$ cat src/rtl/spi_byte_fifo_if.sv
// spi_byte_fifo_if: push/pop/status bundle between a FIFO user (master) and the FIFO (slave).
interface spi_byte_fifo_if #(
  parameter int DATA_W = 8,
  parameter int DEPTH  = 8
);
  localparam int CW = $clog2(DEPTH) + 1;
  logic              flush_i;
  logic              wr_i;
  logic [DATA_W-1:0] wr_data_i;
  logic              rd_i;
  logic [DATA_W-1:0] rd_data_o;
  logic              full_o;
  logic              empty_o;
  logic [CW-1:0]     count_o;
  logic [2:0]        water_mark_i;
  logic              mark_o;
  logic              overflow_o;
  logic              underflow_o;
  modport master (
    output flush_i, wr_i, wr_data_i, rd_i, water_mark_i,
    input  rd_data_o, full_o, empty_o, count_o, mark_o, overflow_o, underflow_o
  );
  modport slave (
    input  flush_i, wr_i, wr_data_i, rd_i, water_mark_i,
    output rd_data_o, full_o, empty_o, count_o, mark_o, overflow_o, underflow_o
  );
endinterface

$ cat src/rtl/spi_byte_fifo.sv
// spi_byte_fifo: first-word-fall-through byte FIFO with watermark and sticky overflow/underflow flags.
module spi_byte_fifo #(
  parameter int DATA_W    = 8,
  parameter int DEPTH     = 8,
  parameter bit MARK_MODE = 1'b0
) (
  input logic             clk,
  input logic             rst_n,
  spi_byte_fifo_if.slave  bus
);
  localparam int AW = $clog2(DEPTH);
  localparam int CW = AW + 1;
  localparam int XW = CW > 3 ? CW : 3;
  logic [DATA_W-1:0] mem_q [DEPTH];
  logic [AW-1:0]     wr_ptr_q, wr_ptr_d, rd_ptr_q, rd_ptr_d;
  logic [CW-1:0]     count_q, count_d;
  logic              ovf_q, ovf_d, unf_q, unf_d;
  logic              full, empty, push, pop;
  logic [XW-1:0]     cnt_x, wm_x;
  assign full  = count_q == CW'(DEPTH);
  assign empty = count_q == '0;
  // a push into a full FIFO is only taken when a pop frees the slot in the same cycle
  assign push  = bus.wr_i & (~full | bus.rd_i);
  assign pop   = bus.rd_i & ~empty;
  always_comb begin
    wr_ptr_d = bus.flush_i ? '0 : push ? wr_ptr_q + AW'(1) : wr_ptr_q;
    rd_ptr_d = bus.flush_i ? '0 : pop ? rd_ptr_q + AW'(1) : rd_ptr_q;
    count_d  = bus.flush_i ? '0 : count_q + CW'(push) - CW'(pop);
    ovf_d    = ~bus.flush_i & (ovf_q | (bus.wr_i & ~push));
    unf_d    = ~bus.flush_i & (unf_q | (bus.rd_i & empty));
  end
  always_ff @(posedge clk) begin
    if (!rst_n) begin
      wr_ptr_q <= '0;
      rd_ptr_q <= '0;
      count_q  <= '0;
      ovf_q    <= 1'b0;
      unf_q    <= 1'b0;
    end else begin
      wr_ptr_q <= wr_ptr_d;
      rd_ptr_q <= rd_ptr_d;
      count_q  <= count_d;
      ovf_q    <= ovf_d;
      unf_q    <= unf_d;
    end
  end
  always_ff @(posedge clk) begin
    if (rst_n && !bus.flush_i && push) mem_q[wr_ptr_q] <= bus.wr_data_i;
  end
  assign cnt_x           = XW'(count_q);
  assign wm_x            = XW'(bus.water_mark_i);
  assign bus.rd_data_o   = empty ? '0 : mem_q[rd_ptr_q];
  assign bus.full_o      = full;
  assign bus.empty_o     = empty;
  assign bus.count_o     = count_q;
  assign bus.mark_o      = MARK_MODE ? (cnt_x > wm_x) : (cnt_x <= wm_x);
  assign bus.overflow_o  = ovf_q;
  assign bus.underflow_o = unf_q;
endmodule
$ cat src/flat_wrapper.sv
// flat-port wrapper written by rule: the top's interface ports become plain ports
module spi_byte_fifo_flat 
#(
  parameter int DATA_W    = 8,
  parameter int DEPTH     = 8,
  parameter bit MARK_MODE = 1'b0
)
  (clk, rst_n, bus_flush_i, bus_wr_i, bus_wr_data_i, bus_rd_i, bus_water_mark_i, bus_rd_data_o, bus_full_o, bus_empty_o, bus_count_o, bus_mark_o, bus_overflow_o, bus_underflow_o);
  spi_byte_fifo_if #(.DATA_W(DATA_W), .DEPTH(DEPTH)) bus_i ();
  input logic clk;
  input logic rst_n;
  input wire logic [$bits(bus_i.flush_i)-1:0] bus_flush_i;
  input wire logic [$bits(bus_i.wr_i)-1:0] bus_wr_i;
  input wire logic [$bits(bus_i.wr_data_i)-1:0] bus_wr_data_i;
  input wire logic [$bits(bus_i.rd_i)-1:0] bus_rd_i;
  input wire logic [$bits(bus_i.water_mark_i)-1:0] bus_water_mark_i;
  output wire logic [$bits(bus_i.rd_data_o)-1:0] bus_rd_data_o;
  output wire logic [$bits(bus_i.full_o)-1:0] bus_full_o;
  output wire logic [$bits(bus_i.empty_o)-1:0] bus_empty_o;
  output wire logic [$bits(bus_i.count_o)-1:0] bus_count_o;
  output wire logic [$bits(bus_i.mark_o)-1:0] bus_mark_o;
  output wire logic [$bits(bus_i.overflow_o)-1:0] bus_overflow_o;
  output wire logic [$bits(bus_i.underflow_o)-1:0] bus_underflow_o;
  assign bus_i.flush_i = bus_flush_i;
  assign bus_i.wr_i = bus_wr_i;
  assign bus_i.wr_data_i = bus_wr_data_i;
  assign bus_i.rd_i = bus_rd_i;
  assign bus_i.water_mark_i = bus_water_mark_i;
  assign bus_rd_data_o = bus_i.rd_data_o;
  assign bus_full_o = bus_i.full_o;
  assign bus_empty_o = bus_i.empty_o;
  assign bus_count_o = bus_i.count_o;
  assign bus_mark_o = bus_i.mark_o;
  assign bus_overflow_o = bus_i.overflow_o;
  assign bus_underflow_o = bus_i.underflow_o;
  spi_byte_fifo #(.DATA_W(DATA_W), .DEPTH(DEPTH), .MARK_MODE(MARK_MODE)) u_core (.clk(clk), .rst_n(rst_n), .bus(bus_i));
endmodule
$ cat config.mk
export PLATFORM = asap7
export DESIGN_NAME = spi_byte_fifo_flat
export DESIGN_NICKNAME = d
export VERILOG_FILES = /design/src/rtl/spi_byte_fifo_if.sv /design/src/rtl/spi_byte_fifo.sv /design/src/flat_wrapper.sv
export SDC_FILE = /design/constraint.sdc
export NUM_CORES = 1
export LEC_CHECK = 0
export BUFFER_PORTS_ARGS = -buffer_cell BUFx2_ASAP7_75t_R
export CORE_AREA = 1 1 11.5 11.7
export CORNER = BC
export DETAILED_ROUTE_END_ITERATION = 8
export DIE_AREA = 0 0 12.5 12.7
export PLACE_DENSITY = 0.77
export REMOVE_ABC_BUFFERS = 1
export SLEW_MARGIN = 20
export SYNTH_ARGS = -nofsm -noshare
export SYNTH_HDL_FRONTEND = slang
export SYNTH_SLANG_ARGS = --single-unit
$ cat constraint.sdc
# times in ps, capacitances in fF
create_clock -name clk -period 700 [get_ports clk]
set_input_delay 175 -clock clk [delete_from_list [all_inputs] [get_ports clk]]
set_output_delay 175 -clock clk [all_outputs]
set_load 0.5 [all_outputs]
==> flow_metrics.env, run 1 <==
export IMPL_status="finished clean"
export IMPL_n_fill_cell=591
export IMPL_fin_cells=586
export IMPL_core_area_um2=109.7
export IMPL_grt_max_degree=40
export IMPL_cp_arrival_ps=305
export IMPL_syn_area_um2=58.47
export IMPL_ys_ff_latch=79
export IMPL_top_level_ports=33
export IMPL_rrSetupSlack_ps=408
export IMPL_grt_pass1_vias=3794
export IMPL_start_kind="flop"
export IMPL_post_cts_resized=0
export IMPL_dp_cells=570
export IMPL_grt_overflow_total=0
export IMPL_clock_sinks=79
export IMPL_hold_end="u_core.mem_q[1][4]"
export IMPL_maxSlewViolCount=0
export IMPL_ir_drop_v=0.002478
export IMPL_drt_m2_wl_um=434
export IMPL_avgSynthCellArea_um2=0.1179
export IMPL_fin_hold_ws_ps=46.16
export IMPL_worstSetupPathType="reg2out"
export IMPL_setup_ws_ps=220.0
export IMPL_r2r_cells=4
export IMPL_vias=4095
export IMPL_ant_nets=0
export IMPL_clk_pin_slew_ps=30
export IMPL_max_slew_margin_rel_pct=33.01
export IMPL_ys_warn_count=1
export IMPL_rsz0062_at_grt="false"
export IMPL_die_h_um=12.70
export IMPL_die_area_um2=158.8
export IMPL_drc_errors=0
export IMPL_postCtsHoldBufs=0
export IMPL_crit_fanout=31
export IMPL_finalHoldViolCount=0
export IMPL_layout_drive_gt1_share_pct=22.44
export IMPL_fp_dieW_um=12.50
export IMPL_leakagePower_uw=0.04110
export IMPL_placed_cell_area_um2=60.27
export IMPL_routed_wl_mm=1.098
export IMPL_syn2layout_area_growth_pct=5.760
export IMPL_fin_crit_ps=480.0
export IMPL_post_drt_wl_per_cell_um=1.874
export IMPL_rows=39
export IMPL_ys_types=30
export IMPL_tightest_slew_ps=214.4
export IMPL_clock_skew_ps=4.285
export IMPL_io_buffers=32
export IMPL_min_path_cells=2
export IMPL_fin_crit_sh_pct=68.57
export IMPL_place_congestion=0.5600
export IMPL_power_density_nw_per_um2=6178
export IMPL_grtUsageTotal_pct=8.600
export IMPL_setup_tns_ps=0
export IMPL_hp_start="u_core.mem_q[1][4]"
export IMPL_cts_tree="done"
export IMPL_start_util_pct=53.27
export IMPL_syn_inst=496
export IMPL_setup_violations=0
export IMPL_avgViaCountPerCell=6.988
export IMPL_cts_root_buf="BUFx2"
export IMPL_wl_m4_um=115
export IMPL_wl_m3_um=530
export IMPL_final_area_um2=61.83
export IMPL_post_synth_top_area_fraction_pct=39.40
export IMPL_synth_seq_area_share_pct=39.40
export IMPL_worstHoldPathType="reg2reg"
export IMPL_cts_inserted_buffers=9
export IMPL_place_ws_ps=256.4
export IMPL_clock_latency_ps=48
export IMPL_synth_area_leaders="DFFHQNx1, AO21x1, AND3x1, NAND2x1, INVx1"
export IMPL_drt_iter0_drc=110
export IMPL_cp_required_ps=525
export IMPL_drtPass1Iterations=4
export IMPL_cts_setup_buffers=0
export IMPL_diodes=0
export IMPL_r2r_end="u_core.mem_q[7][5]"
export IMPL_layout_nets=520
export IMPL_r2r_start="u_core.bus.count_o[2]"
export IMPL_max_cap_viol_count=0
export IMPL_grt_pass1_wl_mm=1.780
export IMPL_synth_largest_area_cell="DFFHQNx1"
export IMPL_hpwl_um=759.7
export IMPL_fmax_ghz=2.083
export IMPL_cts_max_level=3
export IMPL_endpoint_kind="output port"
export IMPL_dr_max_layer_used="M5"
export IMPL_clockBufferDepth=2
## area by class of cell
type	instances	area, um2	area share, %
Tap cell	78	2.274	3.678
Clock inverter	4	0.3208	0.5187
Multi-Input combinational cell	300	28.99	46.88
Clock buffer	12	1.239	2.004
Timing Repair Buffer	33	2.420	3.914
Inverter	80	3.558	5.753
Sequential cell	79	23.04	37.26
## per-stage QoR
step,total power (uW),util (%)
after CTS,382.8,56.34
after detailed placement,282.1,54.92
after global routing,391.6,56.34
after global placement,281.2,54.92
final,382.0,56.34
after floorplan,265.7,-
## cell usage in the layout, fill, tap and decap left out
cell,n
AND2x4,1
OR2x2,4
FAx1,1
OA211x2,18
INVx5,1
AND2x2,18
INVx2,1
BUFx24,1
BUFx2,43
OAI21x1,2
AOI211x1,1
OA21x2,11
AND3x1,58
XOR2x2,3
AND5x1,3
INVx3,3
NAND3x2,1
OR4x1,2
OA31x2,3
NAND3x1,2
XNOR2x2,2
INVx4,1
NAND2x1,40
AND4x1,27
NOR2x1,4
AO32x1,1
AO21x1,76
OR3x1,20
BUFx3,1
DFFHQNx1,79
INVx1,78
MAJx2,2
## cells by family (layout without fill, tap and decap cells)
logic type | after synthesis | in the layout | synth area share (%)
simple gates | 180 | 180 | 28.50
compound gates | 112 | 112 | 18.90
xor+xnor | 5 | 5 | 1.372
flops | 79 | 79 | 39.40
buf+inv | 117 | 129 | 11.02
fa+ha+maj | 3 | 3 | 0.7980
## cell usage after synthesis
| cell type | number |
|---|---|
| AO21x1 | 76 |
| OA21x2 | 11 |
| AO32x1 | 1 |
| NAND3x1 | 2 |
| INVx4 | 1 |
| XNOR2x2 | 2 |
| INVx1 | 78 |
| AND3x1 | 58 |
| NAND2x1 | 40 |
| AND4x1 | 27 |
| AND5x1 | 3 |
| OR4x1 | 2 |
| AND2x2 | 18 |
| BUFx2 | 32 |
| OA31x2 | 3 |
| AOI211x1 | 1 |
| INVx2 | 1 |
| XOR2x2 | 3 |
| MAJx2 | 2 |
| DFFHQNx1 | 79 |
| BUFx6f | 2 |
| OR2x2 | 4 |
| OA211x2 | 18 |
| OAI21x1 | 2 |
| BUFx3 | 3 |
| AND2x4 | 1 |
| OR3x1 | 20 |
| NAND3x2 | 1 |
| FAx1 | 1 |
| NOR2x1 | 4 |
## how the worst max path moves through the flow
stage | start | end | cells after the start
CTS | flop | bus_rd_data_o[1] | 6
floorplan | flop | bus_rd_data_o[0] | 4
finish | flop | bus_rd_data_o[1] | 6
global placement | bus_water_mark_i[0] | bus_mark_o | 6
global route | flop | bus_rd_data_o[3] | 6
detailed placement | bus_water_mark_i[0] | bus_mark_o | 6
## where the power goes
part | internal [uW] | switching, uW | leakage [uW]
sequential | 187 | 9.48 | 0.0129
clock | 43.5 | 63.0 | 0.00116
combinational | 42.2 | 36.6 | 0.0270
## critical path: stages, from the launching register on
cell and delay, ps:
DFFHQNx1 106, BUFx3 52, NAND2x1 10, OA211x2 30, OR3x1 21, AND4x1 14, BUFx2 14
## layer usage
layer / track usage, % / vias to the layer above
M1: - / 1672
M2: 20.97 / 2151
M3: 16.66 / 253
M4: 2.617 / 19
M5: 1.855 / 0
M6: 0 / 0
M7: 0 / -
## sequential cells by signal, indices dropped and copies added (netlist names), named ones only
name / count
u_core.bus.overflow_o: 1
u_core.wr_ptr_q: 3
u_core.bus.count_o: 4
u_core.mem_q: 64
u_core.bus.underflow_o: 1
u_core.rd_ptr_q: 3
Power figures use the tool's default switching activity.
==> inputs of run 2 (changes only) <==
Settings changed: ABC_AREA from default to 1, CORE_AREA 1 1 11.5 11.7 to 1 1 12 12.2, DIE_AREA 0 0 12.5 12.7 to 0 0 13 13.2, PLACE_DENSITY 0.77 to 0.8.
Clock period 700 ps to 410 ps, I/O delays scaled along.
==> flow_metrics.env, run 2 <==
export IMPL_status="finished clean"
export IMPL_mostFrequentLayoutCell="NOR2x1"
export IMPL_cp_arrival_ps=259
export IMPL_core_area_um2=121.3
export IMPL_postCtsHoldBufs=0
export IMPL_crit_chain="INVx1 -> AO21x1 -> AO21x1 -> AO21x1 -> AOI21x1 -> BUFx2"
export IMPL_grtUsageTotal_pct=9.028
export IMPL_routed_wl_mm=1.206
export IMPL_syn_area_um2=64.28
export IMPL_largest_reg_flops=64
export IMPL_worstSetupPathType="reg2out"
export IMPL_layout_nets=580
export IMPL_path_common_cell="AO21x1"
export IMPL_endpoint_kind="output port"
export IMPL_ys_flop_type="DFFHQNx1"
export IMPL_setup_tns_ps=0
export IMPL_fp_dieW_um=13
export IMPL_power_density_nw_per_um2=10660
export IMPL_clock_latency_ps=48
export IMPL_hp_start="u_core.rd_ptr_q[2]"
export IMPL_ys_warn_count=1
export IMPL_yosys_top_cells_count="NOR2x1, INVx1, AO21x1"
export IMPL_ir_drop_v=0.005310
export IMPL_cts_root_buf="BUFx4"
export IMPL_start_kind="flop"
export IMPL_die_area_um2=171.6
export IMPL_drc_errors=0
export IMPL_clock_sinks=79
export IMPL_rows=41
export IMPL_crit_buf_inv=2
export IMPL_crit_fanout=32
export IMPL_ant_nets=0
export IMPL_max_cap_viol_count=0
export IMPL_leakagePower_uw=0.04016
export IMPL_max_stage_delay_ps=64
export IMPL_cp_required_ps=308
export IMPL_syn2layout_area_growth_pct=5.920
export IMPL_clock_skew_ps=3.214
export IMPL_drt_iter0_drc=72
export IMPL_start_util_pct=52.97
export IMPL_diodes=0
export IMPL_worstHoldPathType="reg2reg"
export IMPL_cts_inserted_buffers=9
export IMPL_async_flop_share_pct=0
export IMPL_vias=4230
export IMPL_ys_types=23
export IMPL_post_drt_wl_per_cell_um=1.855
export IMPL_layout_drive_gt1_share_pct=14.79
export IMPL_cts_setup_buffers=0
export IMPL_avgSynthCellArea_um2=0.1175
export IMPL_finalHoldViolCount=0
export IMPL_top_level_ports=33
export IMPL_fin_crit_sh_pct=88.12
export IMPL_grt_pass1_wl_mm=1.965
export IMPL_crit_slowest_cell="INVx1"
export IMPL_post_synth_top_area_fraction_pct=35.84
export IMPL_grt_max_degree=33
export IMPL_max_slew_margin_rel_pct=47.31
export IMPL_maxSlewViolCount=0
export IMPL_top_register="u_core.mem_q"
export IMPL_setup_violations=0
export IMPL_synth_largest_area_cell="DFFHQNx1"
export IMPL_hpwl_um=845.7
export IMPL_rrSetupSlack_ps=132
export IMPL_ys_ff_latch=79
export IMPL_r2r_end="u_core.mem_q[4][2]"
export IMPL_rsz0062_at_grt="false"
export IMPL_clk_pin_slew_ps=19
export IMPL_die_h_um=13.20
export IMPL_fin_cells=650
export IMPL_synth_area_leaders="DFFHQNx1, NOR2x1, AOI21x1, AO21x1, INVx1"
export IMPL_power_uw=725.6
export IMPL_r2r_cells=7
export IMPL_post_cts_resized=0
export IMPL_clockBufferDepth=2
export IMPL_tightest_slew_ps=168.6
export IMPL_synth_seq_area_share_pct=35.84
export IMPL_cts_tree="done"
export IMPL_grt_overflow_total=0
export IMPL_syn_inst=547
export IMPL_grt_pass1_vias=4012
export IMPL_fin_crit_ps=361.3
export IMPL_dp_cells=634
export IMPL_drtPass1Iterations=3
export IMPL_r2r_start="u_core.bus.count_o[2]"
export IMPL_critPathTopFamily="buffers and inverters"
export IMPL_io_buffers=32
export IMPL_cts_max_level=3
export IMPL_fmax_ghz=2.768
export IMPL_min_path_cells=1
export IMPL_avgViaCountPerCell=6.508
export IMPL_synth_most_common_cell="NOR2x1"
export IMPL_n_fill_cell=624
export IMPL_final_cell_mix="NOR2x1, INVx1, AO21x1"
export IMPL_place_congestion=0.5493
==> run 2: changes by cell type after synthesis, sizes merged, moves of 15 or more <==
cell and change:
AND2 -15, AND3 -49, AND4 -27, AOI21 +78, NAND2 -25, NOR2 +134, OA211 -17, OR3 -20
==> run 2: final cells by class <==
class                   instances  area (um2)  share of cell area (%)
multi-input cells             346       34.00                   49.94
repair buffers                 40       3.091                   4.540
clock buffers                  14       1.604                   2.355
well taps                      82       2.391                   3.512
clock inverters                 2      0.1458                  0.2141
flip-flops and latches         79       23.04                   33.83
inverters                      87       3.820                   5.610
==> run 2: worst max path at each step <==
stage / cells past startpoint / from / slack, ps / end
2_1_floorplan: 5 / flop / 57 / bus_rd_data_o[0]
3_3_place_gp: 7 / bus_rd_i / 95 / u_core.mem_q[4][5]
3_5_place_dp: 7 / bus_rd_i / 95 / u_core.mem_q[4][5]
4_1_cts: 6 / flop / 49 / bus_rd_data_o[1]
5_1_grt: 6 / flop / 37 / bus_rd_data_o[1]
6_report: 6 / flop / 49 / bus_rd_data_o[3]
==> run 2: cells by family after synthesis <==
logic type               after synthesis  share of synthesized area (%)
flip-flops                            79                          35.84
buffers and inverters                122                          11.27
adder cells (fa/ha/maj)                2                         0.5217
XOR/XNOR                               3                         0.7485
AO/OA/AOI/OAI                        173                          27.53
AND/OR/NAND/NOR                      168                          24.09
==> run 2: metrics by stage <==
step                      util [%]  instance area [um2]  worst slack [ps]  hold WS, ps
after floorplan                  -                60.86             57.10        44.17
after detailed placement     54.67                66.34             94.94        45.36
after CTS                    56.11                68.09             49.13        45.59
final                        56.11                68.09             48.72        45.51
after global routing         56.11                68.09             36.91        47.12
after global placement       54.67                66.34             94.64        45.30
==> run 2: worst register-to-register path: stages (launching register included) <==
cell and delay (ps):
DFFHQNx1 64, NAND2x2 23, NOR2x2 12, AOI21x1 26, AND3x1 76, BUFx6f 36
AOI21x1 24, NOR2x1 10
==> run 2: metal layers <==
metal | up-vias | wire, um | share of wire, % | GRT usage, %
M7 | - | 0 | 0 | 0
M6 | 0 | 0 | 0 | 0
M5 | 0 | 25 | 2.1 | 2.570
M4 | 27 | 131 | 11 | 2.500
M3 | 203 | 575 | 48 | 17.32
M2 | 2261 | 473 | 39 | 21.86
M1 | 1739 | - | - | -
==> run 2: where the power goes <==
group          internal (uW)  switching, uW
logic                   79.6           98.1
clock network           96.9            101
registers                332           17.6
==> inputs of run 3 (changes only) <==
Settings changed: GPL_TIMING_DRIVEN from default to 0.
==> flow_metrics.env, run 3 (synthesis gave the netlist of run 2 again) <==
export IMPL_ir_drop_v=0.007622
export IMPL_clock_sinks=79
export IMPL_power_density_nw_per_um2=11190
export IMPL_postCtsHoldBufs=0
export IMPL_mostFrequentLayoutCell="NOR2x1"
export IMPL_rows=41
export IMPL_drtPass1Iterations=3
export IMPL_die_h_um=13.20
export IMPL_post_drt_wl_per_cell_um=1.845
export IMPL_drt_m2_wl_um=448
export IMPL_grt_overflow_total=0
export IMPL_grt_max_degree=34
export IMPL_start_util_pct=52.97
export IMPL_clock_latency_ps=48
export IMPL_wl_m4_um=125
export IMPL_start_kind="flop"
export IMPL_worstHoldPathType="reg2reg"
export IMPL_final_cell_mix="NOR2x1, INVx1, AO21x1"
export IMPL_clock_skew_ps=2.907
export IMPL_hpwl_um=813.7
export IMPL_cts_root_buf="BUFx4"
export IMPL_status="finished clean"
export IMPL_placed_cell_area_um2=66.46
export IMPL_fp_dieW_um=13
export IMPL_leakagePower_uw=0.04101
export IMPL_drc_errors=0
export IMPL_fin_crit_sh_pct=94.84
export IMPL_routed_wl_mm=1.190
export IMPL_grt_pass1_vias=4015
export IMPL_clk_pin_slew_ps=18
export IMPL_largest_reg_flops=64
export IMPL_top_level_ports=33
export IMPL_die_area_um2=171.6
export IMPL_cts_setup_buffers=0
export IMPL_n_fill_cell=631
export IMPL_cts_tree="done"
export IMPL_cts_max_level=3
export IMPL_tightest_slew_ps=181.4
export IMPL_setup_tns_ps=0
export IMPL_fin_crit_ps=388.8
export IMPL_core_area_um2=121.3
export IMPL_grtUsageTotal_pct=8.890
export IMPL_syn2layout_area_growth_pct=6.918
export IMPL_layout_nets=575
export IMPL_grt_pass1_wl_mm=1.934
export IMPL_final_util_pct=56.64
export IMPL_layout_drive_gt1_share_pct=14.74
export IMPL_finalHoldViolCount=0
export IMPL_crit_fanout=17
export IMPL_setup_violations=0
export IMPL_fmax_ghz=2.572
export IMPL_place_congestion=0.5290
export IMPL_post_cts_resized=2
export IMPL_clockBufferDepth=2
export IMPL_diodes=0
export IMPL_maxSlewViolCount=0
export IMPL_max_cap_viol_count=0
export IMPL_final_area_um2=68.73
export IMPL_worstSetupPathType="reg2out"
export IMPL_avgViaCountPerCell=6.555
export IMPL_vias=4228
export IMPL_place_ws_ps=-26.04
export IMPL_cp_required_ps=308
export IMPL_io_buffers=32
export IMPL_setup_ws_ps=21.16
export IMPL_power_uw=768.8
export IMPL_drt_iter0_drc=48
export IMPL_cts_inserted_buffers=9
export IMPL_rsz0062_at_grt="false"
export IMPL_wl_m3_um=600
export IMPL_top_register="u_core.mem_q"
export IMPL_endpoint_kind="output port"
export IMPL_cp_arrival_ps=286
export IMPL_max_slew_margin_rel_pct=43.30
export IMPL_ant_nets=0
==> run 3: changes by cell type in the layout (fill, tap and decap cells not counted), moves of 2 or more <==
cell | before | now
BUFx3 | 7 | 0
AND3x2 | 0 | 2
BUFx4f | 0 | 2
AND3x1 | 9 | 7
BUFx2 | 35 | 32
BUFx12f | 0 | 2
==> run 3: power breakdown <==
| part | internal [uW] | switching, uW |
|---|---|---|
| logic | 80.7 | 95.3 |
| registers | 332 | 20.4 |
| clock network | 132 | 108 |
| total | 545 | 224 |
==> run 3: per-layer routing <==
layer	global-route usage [%]	vias to the layer above	part of all wire [%]
M7	0	-	0
M6	0	0	0
M5	1.674	0	1.3
M4	2.901	19	11
M3	18.33	214	50
M2	20.34	2266	38
M1	-	1729	-
==> run 3: path summary, 6_finish.rpt <==
path / cells after the start / from / slack [ps] / to
setup reg to reg: 8 / u_core.bus.count_o[2] / 125 / u_core.mem_q[3][0]
hold / removal: 3 / u_core.mem_q[3][3] / 46 / u_core.mem_q[3][3]
hold reg to reg: 3 / u_core.mem_q[3][3] / 46 / u_core.mem_q[3][3]
setup / recovery: 6 / flop / 21 / bus_rd_data_o[3]
==> run 3: cell type report <==
| cell class | instances | area [um2] | area share, % |
|---|---|---|---|
| Multi-Input combinational cell | 346 | 34.03 | 49.51 |
| Sequential cell | 79 | 23.05 | 33.54 |
| Inverter | 87 | 3.849 | 5.600 |
| Timing Repair Buffer | 35 | 3.178 | 4.625 |
| Tap cell | 82 | 2.391 | 3.479 |
| Clock buffer | 14 | 2.056 | 2.991 |
| Clock inverter | 2 | 0.1750 | 0.2546 |
==> run 3: metrics by stage <==
| stage | hold WS (ps) | cells |
|---|---|---|
| floorplan | 44.17 | 512 |
| global placement | 45.05 | 626 |
| detailed placement | 45.66 | 629 |
| CTS | 46.05 | 645 |
| global route | 46.94 | 645 |
| finish | 45.75 | 645 |
==> run 3: worst max-delay path, cell delays in order (launching register included) <==
cell and delay, ps:
DFFHQNx1 81, INVx1 64, AO21x1 27, AO21x1 16
AO21x1 17, AOI21x1 11, BUFx2 18
